$ cat src/rtl/cla_addsub_pipe_if.sv
// Operand-issue / writeback bundle for cla_addsub_pipe.
// The slave side is the adder; the master side drives operands and takes results.
interface cla_addsub_pipe_if #(
   parameter int WIDTH = 32
);
   logic             in_valid;
   logic             in_ready;
   logic [WIDTH-1:0] in_a;
   logic [WIDTH-1:0] in_b;
   logic             in_cin;
   logic             in_sub;
   logic             out_valid;
   logic             out_ready;
   logic [WIDTH-1:0] out_sum;
   logic             out_cout;
   logic             out_ovf;
   logic             out_zero;

   modport master (
      output in_valid, in_a, in_b, in_cin, in_sub, out_ready,
      input  in_ready, out_valid, out_sum, out_cout, out_ovf, out_zero
   );

   modport slave (
      input  in_valid, in_a, in_b, in_cin, in_sub, out_ready,
      output in_ready, out_valid, out_sum, out_cout, out_ovf, out_zero
   );
endinterface

$ cat src/rtl/cla_addsub_pipe.sv
// Pipelined carry-lookahead add/subtract: WIDTH/STAGES bits per stage, group
// carry handed stage-to-stage through registers, whole pipe stalls on backpressure.
module cla4 (
   input  logic [3:0] a_i,
   input  logic [3:0] b_i,
   input  logic       c_i,
   output logic [3:0] sum_o,
   output logic       gg_o,
   output logic       gp_o
);
   logic [3:0] g, p;
   logic [3:1] c;

   assign g = a_i & b_i;
   assign p = a_i ^ b_i;

   assign c[1] = g[0] | (p[0] & c_i);
   assign c[2] = g[1] | (p[1] & g[0]) | (p[1] & p[0] & c_i);
   assign c[3] = g[2] | (p[2] & g[1]) | (p[2] & p[1] & g[0]) | (p[2] & p[1] & p[0] & c_i);

   assign sum_o = p ^ {c, c_i};
   assign gg_o  = g[3] | (p[3] & g[2]) | (p[3] & p[2] & g[1]) | (p[3] & p[2] & p[1] & g[0]);
   assign gp_o  = &p;
endmodule

module cla_slice #(
   parameter int SW = 16
) (
   input  logic [SW-1:0] a_i,
   input  logic [SW-1:0] b_i,
   input  logic          c_i,
   output logic [SW-1:0] sum_o,
   output logic          c_o
);
   localparam int NG = SW / 4;

   logic [NG-1:0] gg, gp, gc;

   cla4 u_grp [NG-1:0] (
      .a_i  (a_i),
      .b_i  (b_i),
      .c_i  (gc),
      .sum_o(sum_o),
      .gg_o (gg),
      .gp_o (gp)
   );

   // Group carries from group generate/propagate; c_o doubles as the running carry.
   always_comb begin
      gc  = '0;
      c_o = c_i;
      for (int j = 0; j < NG; j++) begin
         gc[j] = c_o;
         c_o   = gg[j] | (gp[j] & c_o);
      end
   end
endmodule

module cla_addsub_pipe #(
   parameter int WIDTH  = 32,
   parameter int STAGES = 2
) (
   input logic               clk,
   input logic               rst_n,
   cla_addsub_pipe_if.slave  bus
);
   localparam int SW = WIDTH / STAGES;

   if (!(STAGES == 1 || STAGES == 2 || STAGES == 4 || STAGES == 8) ||
       (WIDTH % (4 * STAGES)) != 0) begin : g_bad_param
      $error("cla_addsub_pipe: WIDTH must be a multiple of 4*STAGES, STAGES in {1,2,4,8}");
   end

   logic              advance;
   logic [STAGES:0]   vld_pipe;
   logic [STAGES:1]   vld_q;

   assign vld_pipe      = {vld_q, bus.in_valid};
   assign advance       = ~vld_q[STAGES] | bus.out_ready;
   assign bus.in_ready  = advance;
   assign bus.out_valid = vld_q[STAGES];

   always_ff @(posedge clk or negedge rst_n) begin
      if (!rst_n)       vld_q <= '0;
      else if (advance) vld_q <= vld_pipe[STAGES-1:0];
   end

   for (genvar k = 0; k < STAGES; k++) begin : stg
      localparam int LO = k * SW;
      localparam int HI = LO + SW;

      logic [WIDTH-1:LO] a_cur, b_cur;
      logic              c_cur;
      logic [SW-1:0]     slice;
      logic [HI-1:0]     s_d, s_q;
      logic              c_d, c_q;

      // Stage 0 folds subtract into the operands; later stages take the skewed copies.
      if (k == 0) begin : g_src
         assign a_cur = bus.in_a;
         assign b_cur = bus.in_sub ? ~bus.in_b : bus.in_b;
         assign c_cur = bus.in_sub | bus.in_cin;
         assign s_d   = slice;
      end else begin : g_src
         assign a_cur = stg[k-1].g_fwd.a_q;
         assign b_cur = stg[k-1].g_fwd.b_q;
         assign c_cur = stg[k-1].c_q;
         assign s_d   = {slice, stg[k-1].s_q};
      end

      cla_slice #(.SW(SW)) u_slice (
         .a_i  (a_cur[LO +: SW]),
         .b_i  (b_cur[LO +: SW]),
         .c_i  (c_cur),
         .sum_o(slice),
         .c_o  (c_d)
      );

      always_ff @(posedge clk or negedge rst_n) begin
         if (!rst_n) begin
            s_q <= '0;
            c_q <= 1'b0;
         end else if (advance) begin
            s_q <= s_d;
            c_q <= c_d;
         end
      end

      if (k < STAGES - 1) begin : g_fwd
         logic [WIDTH-1:HI] a_q, b_q;

         always_ff @(posedge clk or negedge rst_n) begin
            if (!rst_n) begin
               a_q <= '0;
               b_q <= '0;
            end else if (advance) begin
               a_q <= a_cur[WIDTH-1:HI];
               b_q <= b_cur[WIDTH-1:HI];
            end
         end
      end else begin : g_last
         logic ovf_d, ovf_q, zero_q;

         // Flags are registered with the final slice so they reset to 0 and hold under stall.
         assign ovf_d = (a_cur[WIDTH-1] == b_cur[WIDTH-1]) & (s_d[WIDTH-1] != a_cur[WIDTH-1]);

         always_ff @(posedge clk or negedge rst_n) begin
            if (!rst_n) begin
               ovf_q  <= 1'b0;
               zero_q <= 1'b0;
            end else if (advance) begin
               ovf_q  <= ovf_d;
               zero_q <= ~|s_d;
            end
         end

         assign bus.out_sum  = s_q;
         assign bus.out_cout = c_q;
         assign bus.out_ovf  = ovf_q;
         assign bus.out_zero = zero_q;
      end
   end
endmodule

$ cat src/flat_wrapper.sv
// flat-port wrapper written by rule: the top's interface ports become plain ports
module cla_addsub_pipe_flat 
#(
   parameter int WIDTH  = 32,
   parameter int STAGES = 2
)
  (clk, rst_n, bus_in_valid, bus_in_a, bus_in_b, bus_in_cin, bus_in_sub, bus_out_ready, bus_in_ready, bus_out_valid, bus_out_sum, bus_out_cout, bus_out_ovf, bus_out_zero);
  cla_addsub_pipe_if #(.WIDTH(WIDTH)) bus_i ();
  input logic clk;
  input logic rst_n;
  input wire logic [$bits(bus_i.in_valid)-1:0] bus_in_valid;
  input wire logic [$bits(bus_i.in_a)-1:0] bus_in_a;
  input wire logic [$bits(bus_i.in_b)-1:0] bus_in_b;
  input wire logic [$bits(bus_i.in_cin)-1:0] bus_in_cin;
  input wire logic [$bits(bus_i.in_sub)-1:0] bus_in_sub;
  input wire logic [$bits(bus_i.out_ready)-1:0] bus_out_ready;
  output wire logic [$bits(bus_i.in_ready)-1:0] bus_in_ready;
  output wire logic [$bits(bus_i.out_valid)-1:0] bus_out_valid;
  output wire logic [$bits(bus_i.out_sum)-1:0] bus_out_sum;
  output wire logic [$bits(bus_i.out_cout)-1:0] bus_out_cout;
  output wire logic [$bits(bus_i.out_ovf)-1:0] bus_out_ovf;
  output wire logic [$bits(bus_i.out_zero)-1:0] bus_out_zero;
  assign bus_i.in_valid = bus_in_valid;
  assign bus_i.in_a = bus_in_a;
  assign bus_i.in_b = bus_in_b;
  assign bus_i.in_cin = bus_in_cin;
  assign bus_i.in_sub = bus_in_sub;
  assign bus_i.out_ready = bus_out_ready;
  assign bus_in_ready = bus_i.in_ready;
  assign bus_out_valid = bus_i.out_valid;
  assign bus_out_sum = bus_i.out_sum;
  assign bus_out_cout = bus_i.out_cout;
  assign bus_out_ovf = bus_i.out_ovf;
  assign bus_out_zero = bus_i.out_zero;
  cla_addsub_pipe #(.WIDTH(WIDTH), .STAGES(STAGES)) u_core (.clk(clk), .rst_n(rst_n), .bus(bus_i));
endmodule
$ cat config.mk
export PLATFORM = asap7
export DESIGN_NAME = cla_addsub_pipe_flat
export DESIGN_NICKNAME = d
export VERILOG_FILES = /design/src/rtl/cla_addsub_pipe_if.sv /design/src/rtl/cla_addsub_pipe.sv /design/src/flat_wrapper.sv
export SDC_FILE = /design/constraint.sdc
export NUM_CORES = 1
export LEC_CHECK = 0
export BUFFER_PORTS_ARGS = -buffer_cell BUFx2_ASAP7_75t_R
export CAP_MARGIN = 20
export CORE_ASPECT_RATIO = 1.4
export CORE_MARGIN = 1.5
export CORE_UTILIZATION = 58
export CORNER = BC
export CTS_CLUSTER_SIZE = 10
export DETAILED_ROUTE_END_ITERATION = 10
export PLACE_DENSITY = 0.83
export SLEW_MARGIN = 20
export SYNTH_ARGS = -nofsm -noshare
export SYNTH_HDL_FRONTEND = slang
export SYNTH_SLANG_ARGS = --single-unit
$ cat constraint.sdc
# times in ps, capacitances in fF
create_clock -name clk -period 520 [get_ports clk]
set_input_delay 130 -clock clk [delete_from_list [all_inputs] [get_ports clk]]
set_output_delay 130 -clock clk [all_outputs]
set_load 2 [all_outputs]
==> run summary, run 1 <==
The flow ran to the end, and the final reports show no timing, DRC or antenna violations. The sort of element at the end of the critical path is a flip-flop. For this run, the leading register cell type out of synthesis is DFFASRHQNx1_ASAP7_75t_R. The sequential group share of total power is 36.7%. The vias after detailed routing came out at roughly 6.1k. Tracing the worst setup path back leads to its startpoint at u_core.stg[0].c_q. The average routed wire per standard cell came out at between 1.5 and 2 um.

The fraction of the cycle the final worst path needs came out at between 80% and 90%. The y dimension of the die came out at roughly 18 um. The max-slew violation count came to 0.

The fraction of post-synthesis cell area in the top cell type by area is 36.04%. The biggest area contributor in the post-synthesis netlist is DFFASRHQNx1_ASAP7_75t_R. The clock tree buffer depth came out at 2.

The synthesized design contains 86 register bits. At the later pin of the worst-skew pair, clock insertion delay measures between 40 and 50 ps. The global-route wire length before repair is ~2800 um. For this run, asynchronously set or reset flops after synthesis account for 100.0%.

The total negative setup slack came out at 0 ps. Dividing the detail-routed via count by the number of cells gives between 6 and 7. The number of different library cells in the post-synthesis netlist came out at 42. The clock tree synthesis step divided the H-tree into 3 levels. Dividing total power by cell area gives a power density of 9921 nW/um^2. The sink count of the clock tree is between 80 and 90. For flop-to-flop paths, the worst setup slack is around 100 ps. Sorting the synthesized cells by how often they occur yields DFFASRHQNx1_ASAP7_75t_R (86), INVx1_ASAP7_75t_R (71), AO21x1_ASAP7_75t_R (65). The number of buffers inserted during clock tree synthesis came out at 9.

Internal power comes to around 660 uW. The mapped cell area came out at slightly above 90 sq um. The switching part of the total is between 30% and 40%.

The detailed-routed wire length on M3 came out at 918 um. The total global routing track utilization is under 10%. After clock tree synthesis, the clock-pin slew on the worst setup and hold paths is approximately 22 ps. At the pin with the least slew margin, the transition time is 198.6 ps.

Relative to the synthesized area, the layout overhead comes to 15.72%. The relative max-transition margin came out at a little under two fifths. The amount of wire on M4 after detailed routing is around 140 um. CTS placed an instance of BUFx4_ASAP7_75t_R at the clock tree root. The floorplan step defined a die boundary enclosing ~240 sq um. The number of buffer cells added on primary ports is between 100 and 150. The worst clock skew on the final layout is 3.975 ps. The worst hold path stage count is 1. The net count of the finished layout came out at about 900. The starting density of the core is approximately 60%.

Of the total power, combinational logic draws 47.3%. The post-route netlist has 41.46% of its cells at a drive strength greater than 1. The synthesized area per cell came out at ~0.14 sq um.

The residual DRC count came out at 0. In this run, post-CTS hold repair placed 0 buffers. The data arrival time of the critical path is 454 ps.

The via count of the first global-routing pass is between 5k and 6k. The width of the die is around 14 um. Yosys instantiated no cell more often than DFFASRHQNx1_ASAP7_75t_R.

The part of the Yosys area used for sequential elements came out at 36.04%. The setup slack after layout came out at between 100 and 150 ps. Setup repair after global routing left no endpoint under its margin. Of all nets on the critical path, the largest fanout is 7. The startpoint identified for the worst register-to-register timing path is u_core.stg[0].c_q. The final weighted congestion in routability-driven placement came out at about 0.54. The hold violation total from the final report came to 0. Pin placement for this block handled around 110 I/O pins. The floorplan has 54 rows.

The part of the total power dissipated in the clock network is about 16%. The net switching power of the design came out at 378.4 uW. Subtracting the final worst setup slack from the clock period gives 420.0 ps. The total leakage power is about 0.056 uW.

The placeable core region is between 150 and 200 sq um. The worst-case vdd ir drop is ~4.7 mV. For this run, the number of Yosys warnings is 1. Entering global routing, the biggest net connects 57 pins.

The endpoint identified for the worst register-to-register timing path is u_core.bus.out_zero. The post-cts resize count is 0. The setup fix buffers added after clock tree synthesis came out at 0. The number of inserted diodes came out at 0.

The HPWL reported at the end of detailed placement came out at roughly 1300 um. The pre-antenna-repair detailed-routing pass consisted of 4 iterations. The worst hold path belongs to the class reg -> reg. Derived from the worst setup path, the maximum achievable clock frequency is approximately 2400 MHz.

In this run the worst setup path terminates at u_core.bus.out_zero. In the final routing, the length of wire on M2 measures between 500 and 600 um. Data on the critical path is required at its endpoint by between 500 and 600 ps.

Once detail routing completed, the nets flagged for antenna violations numbered 0. Setup violations remaining at the end of the flow were counted as 0. For the worst flop-to-flop path, the logic depth is 15.

The critical path in this run is classified as reg -> reg. The pre-CTS worst setup slack came out at 57.09 ps. The initial DRC count came out at 142. The instance count of the mapped netlist is between 600 and 700. After synthesis, the cell types taking the most area are DFFASRHQNx1_ASAP7_75t_R (36%), XNOR2x2_ASAP7_75t_R (7.6%), AO21x1_ASAP7_75t_R (6.3%).

TritonCTS built the clock tree. STA classifies the critical path startpoint as a flip-flop. The total routed wirelength is 1676 um. The max-cap check violation count came out at 0. The leftover overflow at the end of global routing is 0.
==> per-layer routing <==
metal	up-vias	track usage (%)	share of wire (%)
M1	2354	-	-
M4	72	2.065	8.5
M2	3299	17.43	32
M3	327	18.89	55
M6	0	0	0
M5	0	2.936	4.4
M7	-	0	0
==> state kept, by name (all words and copies together), names as in the netlist <==
signal,count
u_core.stg.s_q,16
u_core.bus.out_zero,1
u_core.stg.g_fwd.b_q,16
u_core.bus.out_sum,32
u_core.stg.c_q,1
u_core.bus.out_cout,1
u_core.stg.g_fwd.a_q,16
u_core.bus.out_ovf,1
u_core.vld_q,2
==> final cells by class <==
class | count | area, sq um
multi-input cells | 449 | 51.89
repair buffers | 111 | 8.223
flip-flops and latches | 86 | 32.60
fillers | 779 | 48.86
clock buffers | 11 | 1.385
well taps | 108 | 3.149
tie cells | 86 | 3.762
clock inverters | 5 | 0.4666
inverters | 72 | 3.193
==> metrics by stage <==
stage / instances / hold WS, ps / util, % / total power (uW) / area, sq um
finish: 928 / 38.59 / 68.18 / 1038 / 104.7
CTS: 928 / 38.62 / 68.18 / 1043 / 104.7
floorplan: 728 / 37.24 / - / 778.9 / 94.17
global placement: 912 / 38.13 / 66.97 / 874.0 / 102.8
detailed placement: 912 / 38.50 / 66.97 / 881.4 / 102.8
global route: 928 / 39.33 / 68.18 / 1074 / 104.7
==> worst min-delay path by stage <==
stage                              to              start  slack, ps
floorplan           u_core.stg[0].c_q  u_core.stg[0].c_q         37
global placement      u_core.vld_q[2]    u_core.vld_q[1]         38
detailed placement    u_core.vld_q[2]    u_core.vld_q[1]         39
CTS                   u_core.vld_q[2]    u_core.vld_q[1]         39
global route          u_core.vld_q[2]    u_core.vld_q[1]         39
finish                u_core.vld_q[2]    u_core.vld_q[1]         39
==> power by group through the flow <==
stage	logic [uW]	registers, uW	clock network (uW)
after floorplan	401	378	0
after global placement	487	387	0
after detailed placement	493	389	0
after CTS	494	382	167
after global routing	514	386	174
final	491	381	166
==> placed cells by master (no fill, tap or decap), types with 9 or more instances in the layout <==
cell                     instances
NAND2x1_ASAP7_75t_R             37
INVx1_ASAP7_75t_R               70
AO21x1_ASAP7_75t_R              65
NOR2x1_ASAP7_75t_R              50
XOR2x2_ASAP7_75t_R              34
OA211x2_ASAP7_75t_R             18
OA21x2_ASAP7_75t_R              35
AND3x1_ASAP7_75t_R               9
BUFx4_ASAP7_75t_R                9
FAx1_ASAP7_75t_R                10
AND2x2_ASAP7_75t_R              32
DFFASRHQNx1_ASAP7_75t_R         86
TIEHIx1_ASAP7_75t_R             86
BUFx2_ASAP7_75t_R              106
XNOR2x2_ASAP7_75t_R             43
OR2x2_ASAP7_75t_R               17
MAJx2_ASAP7_75t_R               20
OR3x1_ASAP7_75t_R               13
==> critical path: stages (launching register included) <==
cell                     delay, ps
DFFASRHQNx1_ASAP7_75t_R         48
INVx1_ASAP7_75t_R               14
FAx1_ASAP7_75t_R                26
MAJx2_ASAP7_75t_R               27
OA211x2_ASAP7_75t_R             26
OAI21x1_ASAP7_75t_R             16
OAI21x1_ASAP7_75t_R             23
OA21x2_ASAP7_75t_R              25
FAx1_ASAP7_75t_R                52
NOR2x1_ASAP7_75t_R              15
AND5x1_ASAP7_75t_R              30
AND5x1_ASAP7_75t_R              30
INVx1_ASAP7_75t_R                8
OR4x1_ASAP7_75t_R               30
AOI21x1_ASAP7_75t_R             10
AO32x2_ASAP7_75t_R              20
==> cell families after synthesis <==
family	count (synthesis)	share of synthesized area, %
buffers and inverters	107	6.544
AO/OA/AOI/OAI	166	20.49
adder cells (fa/ha/maj)	30	5.158
flip-flops	86	36.04
AND/OR/NAND/NOR	172	17.30
XOR/XNOR	81	14.43
other	1	0.04836
Note: power is estimated with default switching activity, not from simulation.
==> run 2, diff against run 1 <==
CORE_UTILIZATION = 53   (was 58)
PLACE_DENSITY = 0.8   (was 0.83)
clock period = 360 ps   (was 520 ps; I/O delays follow)
==> run summary, run 2 (synthesized netlist as in run 1, its figures left out) <==
The total global routing track utilization is roughly 8.2%. The H-tree generated during clock tree synthesis spans 3 levels. The fraction of the cycle the final worst path needs is 105.6%.

The relative max-transition margin came out at approximately 49%. After detailed routing, the number of vias per cell comes to about 6.4. STA classifies the critical path endpoint as a flip-flop. The total routed wirelength came out at between 1500 and 2000 um. The y dimension of the die came out at about 18 um. The setup slack after layout came out at -20.03 ps.

The via count of the first global-routing pass is 5943. The worst path in the final design needs a cycle of around 380 ps, including I/O delays and setup. The pin count of the biggest net entering global routing came out at 87. STA classifies the critical path startpoint as a flip-flop.

The register with the most flip-flops in the layout has 32 of them. The width of the die came out at between 10 and 15 um. The detailed-routed wire length on M3 is between 900 and 1000 um. The register-to-register setup slack came out at -20 ps. Clock tree synthesis selected as its root buffer the cell BUFx4_ASAP7_75t_R. The fraction of final layout cells sized beyond drive strength 1 came out at 42.63%. The final weighted congestion in routability-driven placement came out at 0.5218. The first global-routing pass estimated ~2800 um of wire.

The run finished, with violations left. The commonest non-fill, non-tap cell in the layout is BUFx2_ASAP7_75t_R. After global routing the overflow that remains totals 0. The worst-case vdd ir drop is approximately 6.8 mV. The net count of the finished layout is 910. The vias after detailed routing is a little over 6k. In this run the power density over the cells is around 14000 nW/um^2. The hold violation total from the final report is 0. The number of placed I/O pins came out at about 110.

Along the worst path, the maximum fanout reaches 2. Across the run, the number of max-cap violations was 0. The post-route M2 wirelength is roughly 600 um.

The number of buffers inserted during clock tree synthesis is 9. On the critical path the largest part of the delay comes from simple AND/OR/NAND/NOR gates. The placeable core region came out at approximately 170 sq um. The residual DRC count is 0. The total leakage power came out at between 0.05 and 0.06 uW. The sequential cell area is between 30 and 40 sq um. After detailed routing, the M4 layer carries between 100 and 150 um of wire. The number of antenna-violating nets in the routed design came out at 0. For this design, the slowest cell found on the critical path is DFFASRHQNx1_ASAP7_75t_R. The data arrival time of the critical path came out at between 400 and 500 ps.

The HPWL reported at the end of detailed placement is between 1000 and 1500 um. For this run, the number of standard cells in the final layout without fillers is between 900 and 1k. The standard-cell row count came out at 56. The clock tree buffer depth is 2.

The number of placed cells counting well taps came out at 929. The critical path contains buffers and inverters numbering 3 combined. Setup violations remaining at the end of the flow were counted as 1. The max-slew violation count is 0.

The data required time at the worst endpoint came out at a little under 400 ps. The footprint of the multi-input gates is between 50 and 60 sq um. Walking the worst path, the cells encountered are INVx1 > FAx1 > MAJx2 > OA211x2 > OAI21x1 > AND3x1 > AOI21x1 > FAx1 > BUFx3 > NOR2x1 > AND3x1 > AND5x1 > AND5x1 > INVx1 > OR4x1 > AOI21x1 > AO32x2. The achievable clock frequency is approximately 2600 MHz. The delay contributed by the slowest stage of the critical path is roughly 45 ps. The number of inserted diodes came out at 0.

The clock insertion delay at the later pin of the skew report came out at 49 ps. The tightest min-delay check is of the reg -> reg type. Setup repair after global routing could not meet its margin everywhere. The tree built by TritonCTS fans out to 86 sinks. The worst hold slack after final layout came out at around 37 ps. The first routing iteration left 120 violations. The die outline area is 259.2 sq um.

The number of buffer cells added on primary ports came out at 106. The worst-margin pin slew is around 160 ps. The filler cells instantiated in the layout total 864. The average routed wire per standard cell is between 1.5 and 2 um. TritonCTS built the clock tree. Relative to the synthesized area, the layout overhead comes to 17.67%. The starting density of the core is a little over half. The clock slew seen by the registers of the worst setup and hold paths came out at roughly 19 ps. The first-pass iteration count of the detailed router is 4.

The checks that failed: negative setup slack. The type of the worst setup path is reg -> reg. The worst clock skew on the final layout came out at 3.824 ps. The library cells used most frequently in the layout, excluding fill and tap cells, are BUFx2_ASAP7_75t_R (106), DFFASRHQNx1_ASAP7_75t_R (86), TIEHIx1_ASAP7_75t_R (86).
[run 2: cell types whose count changed in the layout (fill, tap and decap cells not counted), sizes merged]
cell | before | now
INV | 77 | 75
BUF | 122 | 139
[run 2: repair_timing]
item / in CTS / in global routing
hold buffers: 0 / 0
gates resized for setup: 0 / 1
endpoints found under the setup margin: 1 / 1
pin swaps: 4 / 3
setup buffers: 2 / 0
[run 2: area by class of cell]
type / count / share of cell area, %
Sequential cell: 86 / 30.63
Multi-Input combinational cell: 449 / 48.75
Clock buffer: 13 / 1.685
Clock inverter: 3 / 0.2466
Inverter: 72 / 3.014
Tie cell: 86 / 3.534
Timing Repair Buffer: 126 / 9.068
Tap cell: 112 / 3.068
[run 2: path summary, 6_finish.rpt]
check	startpoint	to	cells past startpoint
max	u_core.stg[0].c_q	u_core.bus.out_zero	17
min	u_core.vld_q[1]	u_core.vld_q[2]	1
max reg2reg	u_core.stg[0].c_q	u_core.bus.out_zero	17
min reg2reg	u_core.vld_q[1]	u_core.vld_q[2]	1
max in group asynchronous	rst_n	u_core.vld_q[1]	2
min in group asynchronous	rst_n	u_core.stg[0].g_fwd.a_q[21]	2
[run 2: through the flow]
stage                     power [uW]  TNS, ps  utilization, %  setup WS (ps)  cell area, sq um
after global routing            1593   -32.50           63.90         -32.50             106.4
final                           1541   -20.03           63.90         -20.03             106.4
after detailed placement        1289   -22.74           62.55         -22.74             104.2
after global placement          1279   -16.47           62.55         -16.47             104.2
after CTS                       1549   -22.74           63.89         -22.74             106.4
after floorplan                 1125   -22.26               -         -22.26             94.17
[run 2: where the power goes]
group          internal, uW  switching (uW)
sequential              467            80.9
clock                   134             126
combinational           395             338
total                   996             545
[run 2: layer usage]
metal,vias to the layer above,global-route usage [%]
M1,2382,-
M2,3376,16.79
M3,289,18.37
M4,58,2.021
M5,2,2.338
M6,0,0
M7,-,0
